## src/rtl/rv_pkg.sv

```systemverilog
// Shared RV64I+Zba pipeline types: result-source encoding, ALU opcodes and the
// decode control word carried from ID into EX.
package rv_pkg;

  localparam int XLEN = 64;

  typedef enum logic [1:0] {
    RES_ALU = 2'b00,
    RES_MEM = 2'b01,
    RES_PC4 = 2'b10
  } result_src_t;

  localparam logic [3:0] ADD    = 4'd0;
  localparam logic [3:0] SUB    = 4'd1;
  localparam logic [3:0] AND    = 4'd2;
  localparam logic [3:0] OR     = 4'd3;
  localparam logic [3:0] SH1ADD = 4'd4;
  localparam logic [3:0] SH2ADD = 4'd5;
  localparam logic [3:0] SH3ADD = 4'd6;

  typedef struct packed {
    logic        reg_write;
    result_src_t result_src;
    logic        mem_write;
    logic        alu_src;
    logic [3:0]  alu_control;
    logic        branch;
    logic        jump;
  } ctrl_t;

endpackage

```

## src/rtl/id_ex_stage_if.sv

```systemverilog
// ID/EX boundary bundle: decode-side inputs, EX-side registered outputs,
// hazard controls and performance counters.
interface id_ex_stage_if #(
  parameter int XLEN  = 64,
  parameter int CNT_W = 16
);
  logic             ValidD;
  logic             RegWriteD;
  logic [1:0]       ResultSrcD;
  logic             MemWriteD;
  logic             ALUSrcD;
  logic [3:0]       ALUControlD;
  logic             BranchD;
  logic             JumpD;
  logic [XLEN-1:0]  RD1D, RD2D, PCD, PCPlus4D, ImmExtD;
  logic [4:0]       Rs1D, Rs2D, RdD;
  logic             PCSrcE;

  logic             ValidE;
  logic             RegWriteE;
  logic [1:0]       ResultSrcE;
  logic             MemWriteE;
  logic             ALUSrcE;
  logic [3:0]       ALUControlE;
  logic             BranchE;
  logic             JumpE;
  logic [XLEN-1:0]  RD1E, RD2E, PCE, PCPlus4E, ImmExtE;
  logic [4:0]       Rs1E, Rs2E, RdE;
  logic             StallF, StallD, FlushD, FlushE;
  logic [CNT_W-1:0] LoadUseCnt, RedirectCnt;

  modport slave (
    input  ValidD, RegWriteD, ResultSrcD, MemWriteD, ALUSrcD, ALUControlD,
           BranchD, JumpD, RD1D, RD2D, PCD, PCPlus4D, ImmExtD, Rs1D, Rs2D, RdD,
           PCSrcE,
    output ValidE, RegWriteE, ResultSrcE, MemWriteE, ALUSrcE, ALUControlE,
           BranchE, JumpE, RD1E, RD2E, PCE, PCPlus4E, ImmExtE, Rs1E, Rs2E, RdE,
           StallF, StallD, FlushD, FlushE, LoadUseCnt, RedirectCnt
  );

  modport master (
    output ValidD, RegWriteD, ResultSrcD, MemWriteD, ALUSrcD, ALUControlD,
           BranchD, JumpD, RD1D, RD2D, PCD, PCPlus4D, ImmExtD, Rs1D, Rs2D, RdD,
           PCSrcE,
    input  ValidE, RegWriteE, ResultSrcE, MemWriteE, ALUSrcE, ALUControlE,
           BranchE, JumpE, RD1E, RD2E, PCE, PCPlus4E, ImmExtE, Rs1E, Rs2E, RdE,
           StallF, StallD, FlushD, FlushE, LoadUseCnt, RedirectCnt
  );
endinterface

```

## src/rtl/id_ex_stage_hazard_detect.sv

```systemverilog
// Combinational load-use detection and stall/flush generation; a redirect from
// EX overrides the stall since the decode instruction is then wrong-path.
module hazard_detect
  import rv_pkg::*;
(
  input  logic        valid_d,
  input  logic [4:0]  rs1_d,
  input  logic [4:0]  rs2_d,
  input  logic        valid_e,
  input  result_src_t result_src_e,
  input  logic [4:0]  rd_e,
  input  logic        pc_src_e,
  output logic        stall_f,
  output logic        stall_d,
  output logic        flush_d,
  output logic        flush_e
);

  logic lw_stall;

  // Raw rs fields are compared regardless of format; spurious stalls are harmless.
  assign lw_stall = valid_e && (result_src_e == RES_MEM) && (rd_e != 5'd0) &&
                    ((rs1_d == rd_e) || (rs2_d == rd_e)) && valid_d;

  assign stall_f = lw_stall & ~pc_src_e;
  assign stall_d = lw_stall & ~pc_src_e;
  assign flush_d = pc_src_e;
  assign flush_e = lw_stall | pc_src_e;

endmodule

```

## src/rtl/id_ex_stage.sv

```systemverilog
// ID/EX pipeline register with bubble insertion on flush, plus saturating
// load-use and redirect event counters.
module id_ex_stage #(
  parameter int XLEN  = rv_pkg::XLEN,
  parameter int CNT_W = 16
) (
  input logic           clk,
  input logic           rst_n,
  id_ex_stage_if.slave  bus
);
  import rv_pkg::*;

  ctrl_t            ctrl_p0, ctrl_p1;
  logic             vld_p1;
  logic [XLEN-1:0]  rd1_p1, rd2_p1, pc_p1, pc4_p1, imm_p1;
  logic [4:0]       rs1_p1, rs2_p1, rd_p1;
  logic [CNT_W-1:0] load_use_cnt, redirect_cnt;
  logic             stall_f, stall_d, flush_d, flush_e;

  assign ctrl_p0 = '{reg_write:   bus.RegWriteD,
                     result_src:  result_src_t'(bus.ResultSrcD),
                     mem_write:   bus.MemWriteD,
                     alu_src:     bus.ALUSrcD,
                     alu_control: bus.ALUControlD,
                     branch:      bus.BranchD,
                     jump:        bus.JumpD};

  hazard_detect u_hazard (
    .valid_d      (bus.ValidD),
    .rs1_d        (bus.Rs1D),
    .rs2_d        (bus.Rs2D),
    .valid_e      (vld_p1),
    .result_src_e (ctrl_p1.result_src),
    .rd_e         (rd_p1),
    .pc_src_e     (bus.PCSrcE),
    .stall_f      (stall_f),
    .stall_d      (stall_d),
    .flush_d      (flush_d),
    .flush_e      (flush_e)
  );

  // ---- ID -> EX boundary: a flush loads an all-zero bubble ----
  always_ff @(posedge clk or negedge rst_n) begin
    if (!rst_n) begin
      vld_p1  <= 1'b0;
      ctrl_p1 <= '0;
      rd1_p1  <= '0;
      rd2_p1  <= '0;
      pc_p1   <= '0;
      pc4_p1  <= '0;
      imm_p1  <= '0;
      rs1_p1  <= '0;
      rs2_p1  <= '0;
      rd_p1   <= '0;
    end else if (flush_e) begin
      vld_p1  <= 1'b0;
      ctrl_p1 <= '0;
      rd1_p1  <= '0;
      rd2_p1  <= '0;
      pc_p1   <= '0;
      pc4_p1  <= '0;
      imm_p1  <= '0;
      rs1_p1  <= '0;
      rs2_p1  <= '0;
      rd_p1   <= '0;
    end else begin
      vld_p1  <= bus.ValidD;
      ctrl_p1 <= ctrl_p0;
      rd1_p1  <= bus.RD1D;
      rd2_p1  <= bus.RD2D;
      pc_p1   <= bus.PCD;
      pc4_p1  <= bus.PCPlus4D;
      imm_p1  <= bus.ImmExtD;
      rs1_p1  <= bus.Rs1D;
      rs2_p1  <= bus.Rs2D;
      rd_p1   <= bus.RdD;
    end
  end

  always_ff @(posedge clk or negedge rst_n) begin
    if (!rst_n) begin
      load_use_cnt <= '0;
      redirect_cnt <= '0;
    end else begin
      if (stall_f && (load_use_cnt != '1)) load_use_cnt <= load_use_cnt + 1'b1;
      if (bus.PCSrcE && (redirect_cnt != '1)) redirect_cnt <= redirect_cnt + 1'b1;
    end
  end

  assign bus.ValidE      = vld_p1;
  assign bus.RegWriteE   = ctrl_p1.reg_write;
  assign bus.ResultSrcE  = ctrl_p1.result_src;
  assign bus.MemWriteE   = ctrl_p1.mem_write;
  assign bus.ALUSrcE     = ctrl_p1.alu_src;
  assign bus.ALUControlE = ctrl_p1.alu_control;
  assign bus.BranchE     = ctrl_p1.branch;
  assign bus.JumpE       = ctrl_p1.jump;
  assign bus.RD1E        = rd1_p1;
  assign bus.RD2E        = rd2_p1;
  assign bus.PCE         = pc_p1;
  assign bus.PCPlus4E    = pc4_p1;
  assign bus.ImmExtE     = imm_p1;
  assign bus.Rs1E        = rs1_p1;
  assign bus.Rs2E        = rs2_p1;
  assign bus.RdE         = rd_p1;
  assign bus.StallF      = stall_f;
  assign bus.StallD      = stall_d;
  assign bus.FlushD      = flush_d;
  assign bus.FlushE      = flush_e;
  assign bus.LoadUseCnt  = load_use_cnt;
  assign bus.RedirectCnt = redirect_cnt;

endmodule

```

## src/flat_wrapper.sv

```systemverilog
// flat-port wrapper written by rule: the top's interface ports become plain ports
module id_ex_stage_flat import rv_pkg::*;
#(
  parameter int XLEN  = rv_pkg::XLEN,
  parameter int CNT_W = 16
)
  (clk, rst_n, bus_ValidD, bus_RegWriteD, bus_ResultSrcD, bus_MemWriteD, bus_ALUSrcD, bus_ALUControlD, bus_BranchD, bus_JumpD, bus_RD1D, bus_RD2D, bus_PCD, bus_PCPlus4D, bus_ImmExtD, bus_Rs1D, bus_Rs2D, bus_RdD, bus_PCSrcE, bus_ValidE, bus_RegWriteE, bus_ResultSrcE, bus_MemWriteE, bus_ALUSrcE, bus_ALUControlE, bus_BranchE, bus_JumpE, bus_RD1E, bus_RD2E, bus_PCE, bus_PCPlus4E, bus_ImmExtE, bus_Rs1E, bus_Rs2E, bus_RdE, bus_StallF, bus_StallD, bus_FlushD, bus_FlushE, bus_LoadUseCnt, bus_RedirectCnt);
  id_ex_stage_if #(.XLEN(XLEN), .CNT_W(CNT_W)) bus_i ();
  input logic clk;
  input logic rst_n;
  input wire logic [$bits(bus_i.ValidD)-1:0] bus_ValidD;
  input wire logic [$bits(bus_i.RegWriteD)-1:0] bus_RegWriteD;
  input wire logic [$bits(bus_i.ResultSrcD)-1:0] bus_ResultSrcD;
  input wire logic [$bits(bus_i.MemWriteD)-1:0] bus_MemWriteD;
  input wire logic [$bits(bus_i.ALUSrcD)-1:0] bus_ALUSrcD;
  input wire logic [$bits(bus_i.ALUControlD)-1:0] bus_ALUControlD;
  input wire logic [$bits(bus_i.BranchD)-1:0] bus_BranchD;
  input wire logic [$bits(bus_i.JumpD)-1:0] bus_JumpD;
  input wire logic [$bits(bus_i.RD1D)-1:0] bus_RD1D;
  input wire logic [$bits(bus_i.RD2D)-1:0] bus_RD2D;
  input wire logic [$bits(bus_i.PCD)-1:0] bus_PCD;
  input wire logic [$bits(bus_i.PCPlus4D)-1:0] bus_PCPlus4D;
  input wire logic [$bits(bus_i.ImmExtD)-1:0] bus_ImmExtD;
  input wire logic [$bits(bus_i.Rs1D)-1:0] bus_Rs1D;
  input wire logic [$bits(bus_i.Rs2D)-1:0] bus_Rs2D;
  input wire logic [$bits(bus_i.RdD)-1:0] bus_RdD;
  input wire logic [$bits(bus_i.PCSrcE)-1:0] bus_PCSrcE;
  output wire logic [$bits(bus_i.ValidE)-1:0] bus_ValidE;
  output wire logic [$bits(bus_i.RegWriteE)-1:0] bus_RegWriteE;
  output wire logic [$bits(bus_i.ResultSrcE)-1:0] bus_ResultSrcE;
  output wire logic [$bits(bus_i.MemWriteE)-1:0] bus_MemWriteE;
  output wire logic [$bits(bus_i.ALUSrcE)-1:0] bus_ALUSrcE;
  output wire logic [$bits(bus_i.ALUControlE)-1:0] bus_ALUControlE;
  output wire logic [$bits(bus_i.BranchE)-1:0] bus_BranchE;
  output wire logic [$bits(bus_i.JumpE)-1:0] bus_JumpE;
  output wire logic [$bits(bus_i.RD1E)-1:0] bus_RD1E;
  output wire logic [$bits(bus_i.RD2E)-1:0] bus_RD2E;
  output wire logic [$bits(bus_i.PCE)-1:0] bus_PCE;
  output wire logic [$bits(bus_i.PCPlus4E)-1:0] bus_PCPlus4E;
  output wire logic [$bits(bus_i.ImmExtE)-1:0] bus_ImmExtE;
  output wire logic [$bits(bus_i.Rs1E)-1:0] bus_Rs1E;
  output wire logic [$bits(bus_i.Rs2E)-1:0] bus_Rs2E;
  output wire logic [$bits(bus_i.RdE)-1:0] bus_RdE;
  output wire logic [$bits(bus_i.StallF)-1:0] bus_StallF;
  output wire logic [$bits(bus_i.StallD)-1:0] bus_StallD;
  output wire logic [$bits(bus_i.FlushD)-1:0] bus_FlushD;
  output wire logic [$bits(bus_i.FlushE)-1:0] bus_FlushE;
  output wire logic [$bits(bus_i.LoadUseCnt)-1:0] bus_LoadUseCnt;
  output wire logic [$bits(bus_i.RedirectCnt)-1:0] bus_RedirectCnt;
  assign bus_i.ValidD = bus_ValidD;
  assign bus_i.RegWriteD = bus_RegWriteD;
  assign bus_i.ResultSrcD = bus_ResultSrcD;
  assign bus_i.MemWriteD = bus_MemWriteD;
  assign bus_i.ALUSrcD = bus_ALUSrcD;
  assign bus_i.ALUControlD = bus_ALUControlD;
  assign bus_i.BranchD = bus_BranchD;
  assign bus_i.JumpD = bus_JumpD;
  assign bus_i.RD1D = bus_RD1D;
  assign bus_i.RD2D = bus_RD2D;
  assign bus_i.PCD = bus_PCD;
  assign bus_i.PCPlus4D = bus_PCPlus4D;
  assign bus_i.ImmExtD = bus_ImmExtD;
  assign bus_i.Rs1D = bus_Rs1D;
  assign bus_i.Rs2D = bus_Rs2D;
  assign bus_i.RdD = bus_RdD;
  assign bus_i.PCSrcE = bus_PCSrcE;
  assign bus_ValidE = bus_i.ValidE;
  assign bus_RegWriteE = bus_i.RegWriteE;
  assign bus_ResultSrcE = bus_i.ResultSrcE;
  assign bus_MemWriteE = bus_i.MemWriteE;
  assign bus_ALUSrcE = bus_i.ALUSrcE;
  assign bus_ALUControlE = bus_i.ALUControlE;
  assign bus_BranchE = bus_i.BranchE;
  assign bus_JumpE = bus_i.JumpE;
  assign bus_RD1E = bus_i.RD1E;
  assign bus_RD2E = bus_i.RD2E;
  assign bus_PCE = bus_i.PCE;
  assign bus_PCPlus4E = bus_i.PCPlus4E;
  assign bus_ImmExtE = bus_i.ImmExtE;
  assign bus_Rs1E = bus_i.Rs1E;
  assign bus_Rs2E = bus_i.Rs2E;
  assign bus_RdE = bus_i.RdE;
  assign bus_StallF = bus_i.StallF;
  assign bus_StallD = bus_i.StallD;
  assign bus_FlushD = bus_i.FlushD;
  assign bus_FlushE = bus_i.FlushE;
  assign bus_LoadUseCnt = bus_i.LoadUseCnt;
  assign bus_RedirectCnt = bus_i.RedirectCnt;
  id_ex_stage #(.XLEN(XLEN), .CNT_W(CNT_W)) u_core (.clk(clk), .rst_n(rst_n), .bus(bus_i));
endmodule
```

## config.mk

```make
export PLATFORM = ihp-sg13g2
export DESIGN_NAME = id_ex_stage_flat
export DESIGN_NICKNAME = d
export VERILOG_FILES = /design/src/rtl/rv_pkg.sv /design/src/rtl/id_ex_stage_if.sv /design/src/rtl/id_ex_stage_hazard_detect.sv /design/src/rtl/id_ex_stage.sv /design/src/flat_wrapper.sv
export SDC_FILE = /design/constraint.sdc
export NUM_CORES = 1
export LEC_CHECK = 0
export BUFFER_PORTS_ARGS = -buffer_cell sg13g2_buf_4
export CELL_PAD_IN_SITES_DETAIL_PLACEMENT = 1
export CELL_PAD_IN_SITES_GLOBAL_PLACEMENT = 2
export CORE_MARGIN = 35
export CORE_UTILIZATION = 30
export CTS_CLUSTER_DIAMETER = 80
export CTS_CLUSTER_SIZE = 4
export DETAILED_ROUTE_END_ITERATION = 16
export GPL_TIMING_DRIVEN = 0
export PLACE_DENSITY = 0.92
export RECOVER_POWER = 100
export SYNTH_ARGS = -nofsm -noshare
export SYNTH_HDL_FRONTEND = slang
export SYNTH_HIERARCHICAL = 1
export SYNTH_SLANG_ARGS = --single-unit
```

## constraint.sdc

```tcl
create_clock -name clk -period 5.1 [get_ports clk]
set_input_delay 1.02 -clock clk [delete_from_list [all_inputs] [get_ports clk]]
set_output_delay 1.02 -clock clk [all_outputs]
set_load 0.03 [all_outputs]
```

==> impl_metrics.toml, run 1 <==
[run_status]
outcome = "finished with violations"
violations = "fanout limit"

[logic_synthesis]
synth_cell_types = 26
synth_xor_area_share_pct = 1.42
yosys_register_bits = 379
syn-num-nets = 1253
syn_inst = 903
yosysSeqAreaShare_pct = 79.2
synth_area_sq_um = 23500
synth_comb_area_leader = "simple AND/OR/NAND/NOR gates"
synthSimpleGateAreaFrac_pct = 16.6
ys_warn_count = 5
synth_compound_area_share_pct = 0.835
synth.area.mux_share_pct = 0.309
syn_area_per_cell_sq_um = 26.0

[route]
wirelength_microns = 111000
wl_per_cell_microns = 58.9
drt-vias-per-instance = 5.79
vias = 10900
antenna_left = 0
drtIter0Drc = 824
drt_first_pass_iters = 5
route.detailed.drc = 0

[placement]
place_hpwl_microns = 89600
place_congestion = 0.658
io_buffers = 732

[floorplanning]
n_tap_cell = 0
io_pins = 733
initial_core_util_pct = 30.4
die_w_microns = 350
die_h_microns = 350
num_rows = 73
core-area_sq_um = 77100
die_area_sq_um = 122000

[worst_setup_path]
cp.required_ns = 4.08
worst-endpoint-arrival_ns = 2.15
worst_setup_path_start_kind = "primary input"
cp_max_fo = 4
cp-end-kind = "output pin"
critPathKind = "primary input to output pin"

[cts]
tritoncts = "built"
cts.sinks = 379
postCtsSetupRepairBufs = 0
post_cts_resized = 0
cts-hold-fix-buffers = 0
clock_tree.root_cell = "buf_16"
numCtsBuffers = 115
clockBufferDepth = 3
htreeDepth = 4
clk_pin_slew_worst_paths_ns = 0.02
insertion_delay_ns = 0.33

[global_routing]
grt_first_pass_wirelength_microns = 143000
antenna_found_initial = 1
grt_pass1_vias = 11800
groute.usage.overall_pct = 11.5
gr-total-overflow = 0
grt_max_degree = 17

[timing]
hold_slack_ns = 0.285
max_clock_freq_ghz = 0.315
relSlewSlack_pct = 72.4
finalCritPeriodShare_pct = 62.2
rsz0062_at_grt = "false"
max_slew.worst_pin.slew_ns = 0.693
setup_tns_ns = 0
finalSetupViolations = 0
finClkSkew_ns = 0.0110
final_hold_viol_count = 0
layout_min_cycle_time_ns = 3.17
fanout_violations = 1
drv_slew = 0

[run]
maxCapViolCount = 0

[power_and_ir_drop]
power.internal_mw = 8.11
clkPwrFrac_pct = 50.3
leakage_nw = 2660
ir_worst_vdd_uv = 4620
power_density_nw_per_um2 = 261
power.share.sequential_pct = 42.8
p_switching_mw = 1.80
switching_share_pct = 18.2
comb_power_share_pct = 7.0

[cells_and_area]
layout_common_cells = "buf_1, dfrbpq_1, nor2b_1, buf_4, buf_16"
utilization_pct = 49.2
final_common_cell = "buf_1"
diodes = 0
syn2layout_area_growth_pct = 61.7
fillers = 4712
final_layout_size_suffix_gt1_share_pct = 25.9
nNetsFinal = 2209

[worst_hold_path]
hp-class = "register to register"
==> layer usage <==
metal   part of all wire, %  global-route usage, %  vias to the layer above  routed length [microns]
Metal4                  1.8                  0.264                       10                     2040
Metal5                 0.28                 0.0863                        -                      314
Metal3                   46                   18.7                      220                    50500
Metal2                   52                   27.8                     5550                    57900
Metal1                    -                      -                     5105                        -
==> through the flow <==
step / power (mW) / setup slack, ns / instances / instance area [sq um]
after floorplan: 4.53 / 2.16 / 903 / 23500
after global placement: 5.04 / 1.32 / 1635 / 34100
after detailed placement: 5.06 / 1.87 / 1742 / 34900
after CTS: 10.0 / 2.12 / 1879 / 40800
after global routing: 10.1 / 1.82 / 1879 / 37900
final: 9.92 / 1.93 / 1879 / 37900
==> power by group through the flow <==
stage	clock network (mW)	logic (mW)	registers (mW)
after CTS	4.99	0.803	4.25
after global placement	0	0.751	4.29
after global routing	5.13	0.729	4.25
final	4.98	0.689	4.24
after detailed placement	0	0.787	4.27
after floorplan	0	0.120	4.41
==> sequential cells by signal, summed over array words and instances (netlist names), 2 cells and up <==
signal / flops
u_core/bus.PCE: 64
u_core/bus.RD2E: 64
u_core/bus.ResultSrcE: 2
u_core/bus.RD1E: 64
u_core/bus.PCPlus4E: 64
u_core/bus.ImmExtE: 64
u_core/bus.Rs1E: 5
u_core/bus.Rs2E: 5
u_core/bus.RdE: 5
u_core/bus.LoadUseCnt: 16
u_core/bus.RedirectCnt: 16
u_core/bus.ALUControlE: 4
==> worst max-delay path, stage by stage <==
cell and delay (ns):
dlygate4sd2_1 0.21, xor2_1 0.12, nor3_1 0.12, a22oi_1 0.14, nor3_1 0.19, buf_1 0.15, buf_1 0.21
==> synth_stat cells, drive strengths merged <==
cell / count / area share (%)
dfrbpq: 379 / 79
nor2b: 348 / 13
buf: 45 / 1.4
nor2: 16 / 0.50
xor2: 16 / 0.99
a21oi: 13 / 0.62
nand2: 12 / 0.37
nor3: 10 / 0.48
nor4: 10 / 0.56
inv: 9 / 0.21
and2: 8 / 0.31
nand4: 7 / 0.32
xnor2: 7 / 0.43
nand3: 6 / 0.23
mux2: 4 / 0.31
nand2b: 4 / 0.18
and4: 3 / 0.19
o21ai: 3 / 0.12
a21o: 1 / 0.054
a22oi: 1 / 0.046
and3: 1 / 0.054
==> area by class of cell <==
cell class              instances  area (sq um)  area share (%)
multi-input cells             470          4470            11.8
inverters                       9          49.0           0.129
flip-flops and latches        379         18600            48.9
clock buffers                 129          5850            15.4
repair buffers                839          8610            22.7
plain buffers                  45           327           0.861
clock inverters                 8          52.6           0.139
==> logic make-up after synthesis <==
| logic type | Yosys count |
|---|---|
| AND/OR/NAND/NOR | 425 |
| XOR/XNOR | 23 |
| multiplexers | 4 |
| buffers and inverters | 54 |
| flip-flops | 379 |
| AO/OA/AOI/OAI | 18 |
==> final timing paths <==
path | from | endpoint | slack (ns) | cells past startpoint
worst max-delay path | bus_Rs1D[0] | bus_StallF | 1.93 | 7
worst min-delay path | u_core/bus.RedirectCnt[10] | u_core/bus.RedirectCnt[10] | 0.28 | 1
worst max register to register | u_core/bus.RdE[0] | u_core/bus.RD1E[41] | 2.82 | 10
worst min register to register | u_core/bus.RedirectCnt[10] | u_core/bus.RedirectCnt[10] | 0.28 | 1
max in group asynchronous | rst_n | u_core/bus.RD1E[36] | 2.82 | 7
min in group asynchronous | rst_n | u_core/bus.RD1E[0] | 1.45 | 3
Power figures use the tool's default switching activity.
==> run 2, diff against run 1 <==
--- a/config.mk
+++ b/config.mk
@@ -5,6 +5,7 @@
 export SDC_FILE = /design/constraint.sdc
 export NUM_CORES = 1
 export LEC_CHECK = 0
+export ABC_AREA = 1
 export BUFFER_PORTS_ARGS = -buffer_cell sg13g2_buf_4
 export CELL_PAD_IN_SITES_DETAIL_PLACEMENT = 1
 export CELL_PAD_IN_SITES_GLOBAL_PLACEMENT = 2
==> constraint.sdc (replaced) <==
create_clock -name clk -period 3 [get_ports clk]
set_input_delay 0.6 -clock clk [delete_from_list [all_inputs] [get_ports clk]]
set_output_delay 0.6 -clock clk [all_outputs]
set_load 0.03 [all_outputs]
==> run 2 against run 1 <==
  * Global-route usage is essentially flat
  * Clock skew grew 0.0088 ns
  * Routed wire length is 2.1% higher
  * Critical endpoint is now u_core/bus.RedirectCnt[6]
  * The flow still finishes with violations (fanout limit)
  * Largest power group unchanged
  * First-iteration DRC count is 11% lower
  * Critical path depth up 6
==> impl_metrics.toml, run 2 <==
[cells_and_area]
layout_common_cells = "buf_1, dfrbpq_1, nor2b_1, buf_4, buf_16"
diodes = 0
final_common_cell = "buf_1"
syn2layout_area_growth_pct = 56.5
utilization_pct = 47.7
final_layout_size_suffix_gt1_share_pct = 25.6
nNetsFinal = 2304

[cts]
cts-hold-fix-buffers = 0
clk_pin_slew_worst_paths_ns = 0.02
numCtsBuffers = 113
cts.sinks = 379
postCtsSetupRepairBufs = 0
post_cts_resized = 0
htreeDepth = 4
insertion_delay_ns = 0.34
tritoncts = "built"
clock_tree.root_cell = "buf_16"
clockBufferDepth = 3

[floorplanning]
die_h_microns = 354
core-area_sq_um = 79500
num_rows = 74
io_pins = 733
die_w_microns = 354
initial_core_util_pct = 30.5
n_tap_cell = 0
die_area_sq_um = 125000

[logic_synthesis]
yosys_register_bits = 379
synth_comb_area_leader = "simple AND/OR/NAND/NOR gates"
synth.area.mux_share_pct = 0
synth_compound_area_share_pct = 0.449
synth_most_common_cell = "dfrbpq_1"
synth_top_cells_by_count = "dfrbpq_1, nor2b_1, nand2_2"
yosysSeqAreaShare_pct = 76.6
yosys.area.top_type_share_pct = 76.6
ys.flop_type = "dfrbpq_1"
synth_area_sq_um = 24200
post-synth-top-area-cell = "dfrbpq_1"
syn_area_per_cell_sq_um = 24.3
ys_warn_count = 5
syn_inst = 997
synth_area_leaders = "dfrbpq_1, nor2b_1, nand2_2"
synth_xor_area_share_pct = 1.44
synthSimpleGateAreaFrac_pct = 19.2
syn-num-nets = 1347
synth_cell_types = 20

[route]
wl_per_cell_microns = 57.8
wl_metal3_microns = 64400
drtIter0Drc = 736
wirelength_microns = 113000
vias = 11000
antenna_left = 0
wl_metal2_microns = 46000
route.detailed.drc = 0
drt-vias-per-instance = 5.63
wl_metal4_microns = 1560
drt_first_pass_iters = 4

[placement]
place_hpwl_microns = 88900
io_buffers = 732
dp_slack_ns = 0.217
place_congestion = 0.698

[worst_setup_path]
worst_setup_path_start_kind = "register"
reg2reg_depth = 13
rr_startpoint = "u_core/bus.RedirectCnt[0]"
reg2reg_slack_ns = 0.43
worst-endpoint-arrival_ns = 2.79
cp-end-kind = "register"
cp.required_ns = 3.21
cp_max_fo = 8
r2r-end = "u_core/bus.RedirectCnt[6]"
endpoint = "u_core/bus.RedirectCnt[6]"
critPathKind = "register to register"
cp-startpoint = "u_core/bus.RedirectCnt[0]"

[timing]
fanout_violations = 1
rsz0062_at_grt = "false"
fin_ws_ns = 0.425
finClkSkew_ns = 0.0198
max_clock_freq_ghz = 0.388
drv_slew = 0
max_slew.worst_pin.slew_ns = 0.377
finalCritPeriodShare_pct = 85.8
finalSetupViolations = 0
relSlewSlack_pct = 85.0
final_hold_viol_count = 0
setup_tns_ns = 0
layout_min_cycle_time_ns = 2.57

[power_and_ir_drop]
leakage_nw = 2780
ir_worst_vdd_uv = 6100
power_density_nw_per_um2 = 419

[global_routing]
grt_pass1_vias = 12300
grt_max_degree = 17
grt.busiest_layer = "Metal3"
grtUsagemetal2_pct = 21.9
metal4_usage_pct = 0.308
grt_first_pass_wirelength_microns = 147000
gr-usage-metal3_pct = 23.2
groute.usage.overall_pct = 11.5
gr-total-overflow = 0
antenna_found_initial = 0

[worst_hold_path]
hp-start = "u_core/bus.LoadUseCnt[3]"
hp-class = "register to register"

[run_status]
violations = "fanout limit"
outcome = "finished with violations"

[run]
maxCapViolCount = 0
-- run 2: area by class of cell --
cell class / count / area, sq um
buffer: 51 / 421
clock buffer: 113 / 5130
clock inverter: 3 / 20.0
fill: 4962 / 41500
inverter: 25 / 136
multi-input combinational: 542 / 5020
sequential: 379 / 18600
timing repair buffer: 842 / 8650
-- run 2: cell families after synthesis --
logic type | count (synthesis)
XOR/XNOR | 24
AND/OR/NAND/NOR | 506
AO/OA/AOI/OAI | 12
buffers and inverters | 76
flip-flops | 379
-- run 2: worst min path at each step --
| stage | endpoint | slack [ns] | cells after the start |
|---|---|---|---|
| global route | u_core/bus.RD2E[36] | 0.32 | 2 |
| finish | u_core/bus.LoadUseCnt[3] | 0.30 | 2 |
| CTS | u_core/bus.LoadUseCnt[3] | 0.31 | 2 |
| floorplan | u_core/bus.LoadUseCnt[8] | 0.36 | 2 |
| detailed placement | u_core/bus.LoadUseCnt[3] | 0.30 | 2 |
| global placement | u_core/bus.RedirectCnt[8] | 0.29 | 2 |
-- run 2: power breakdown --
group          internal [mW]  switching, mW
clock network           5.45           2.13
logic                  0.453          0.695
registers               7.10         0.0745
total                   13.0           2.90
-- run 2: layer usage --
metal / vias up / part of all wire [%]
Metal1: 5327 / -
Metal2: 5469 / 41
Metal3: 186 / 57
Metal4: 26 / 1.4
Metal5: - / 0.87
-- run 2: stage by stage --
stage	power, mW	hold WS (ns)	area [sq um]	cells
global placement	8.48	0.292	34900	1729
finish	15.9	0.302	37900	1955
floorplan	7.66	0.364	24200	997
detailed placement	8.50	0.303	35700	1839
CTS	16.1	0.311	40800	1955
global route	16.2	0.320	37900	1955
-- run 2: worst max-delay path: stages, from the launching register on --
cell	delay, ns
dfrbpq_1	0.23
nand2_2	0.10
nor3_2	0.18
nand4_1	0.32
nor3_2	0.22
nand3_1	0.23
nor3_1	0.36
nand3_1	0.16
buf_4	0.13
nand2_2	0.07
buf_8	0.10
buf_1	0.17
nand2_1	0.13
nand2_2	0.06
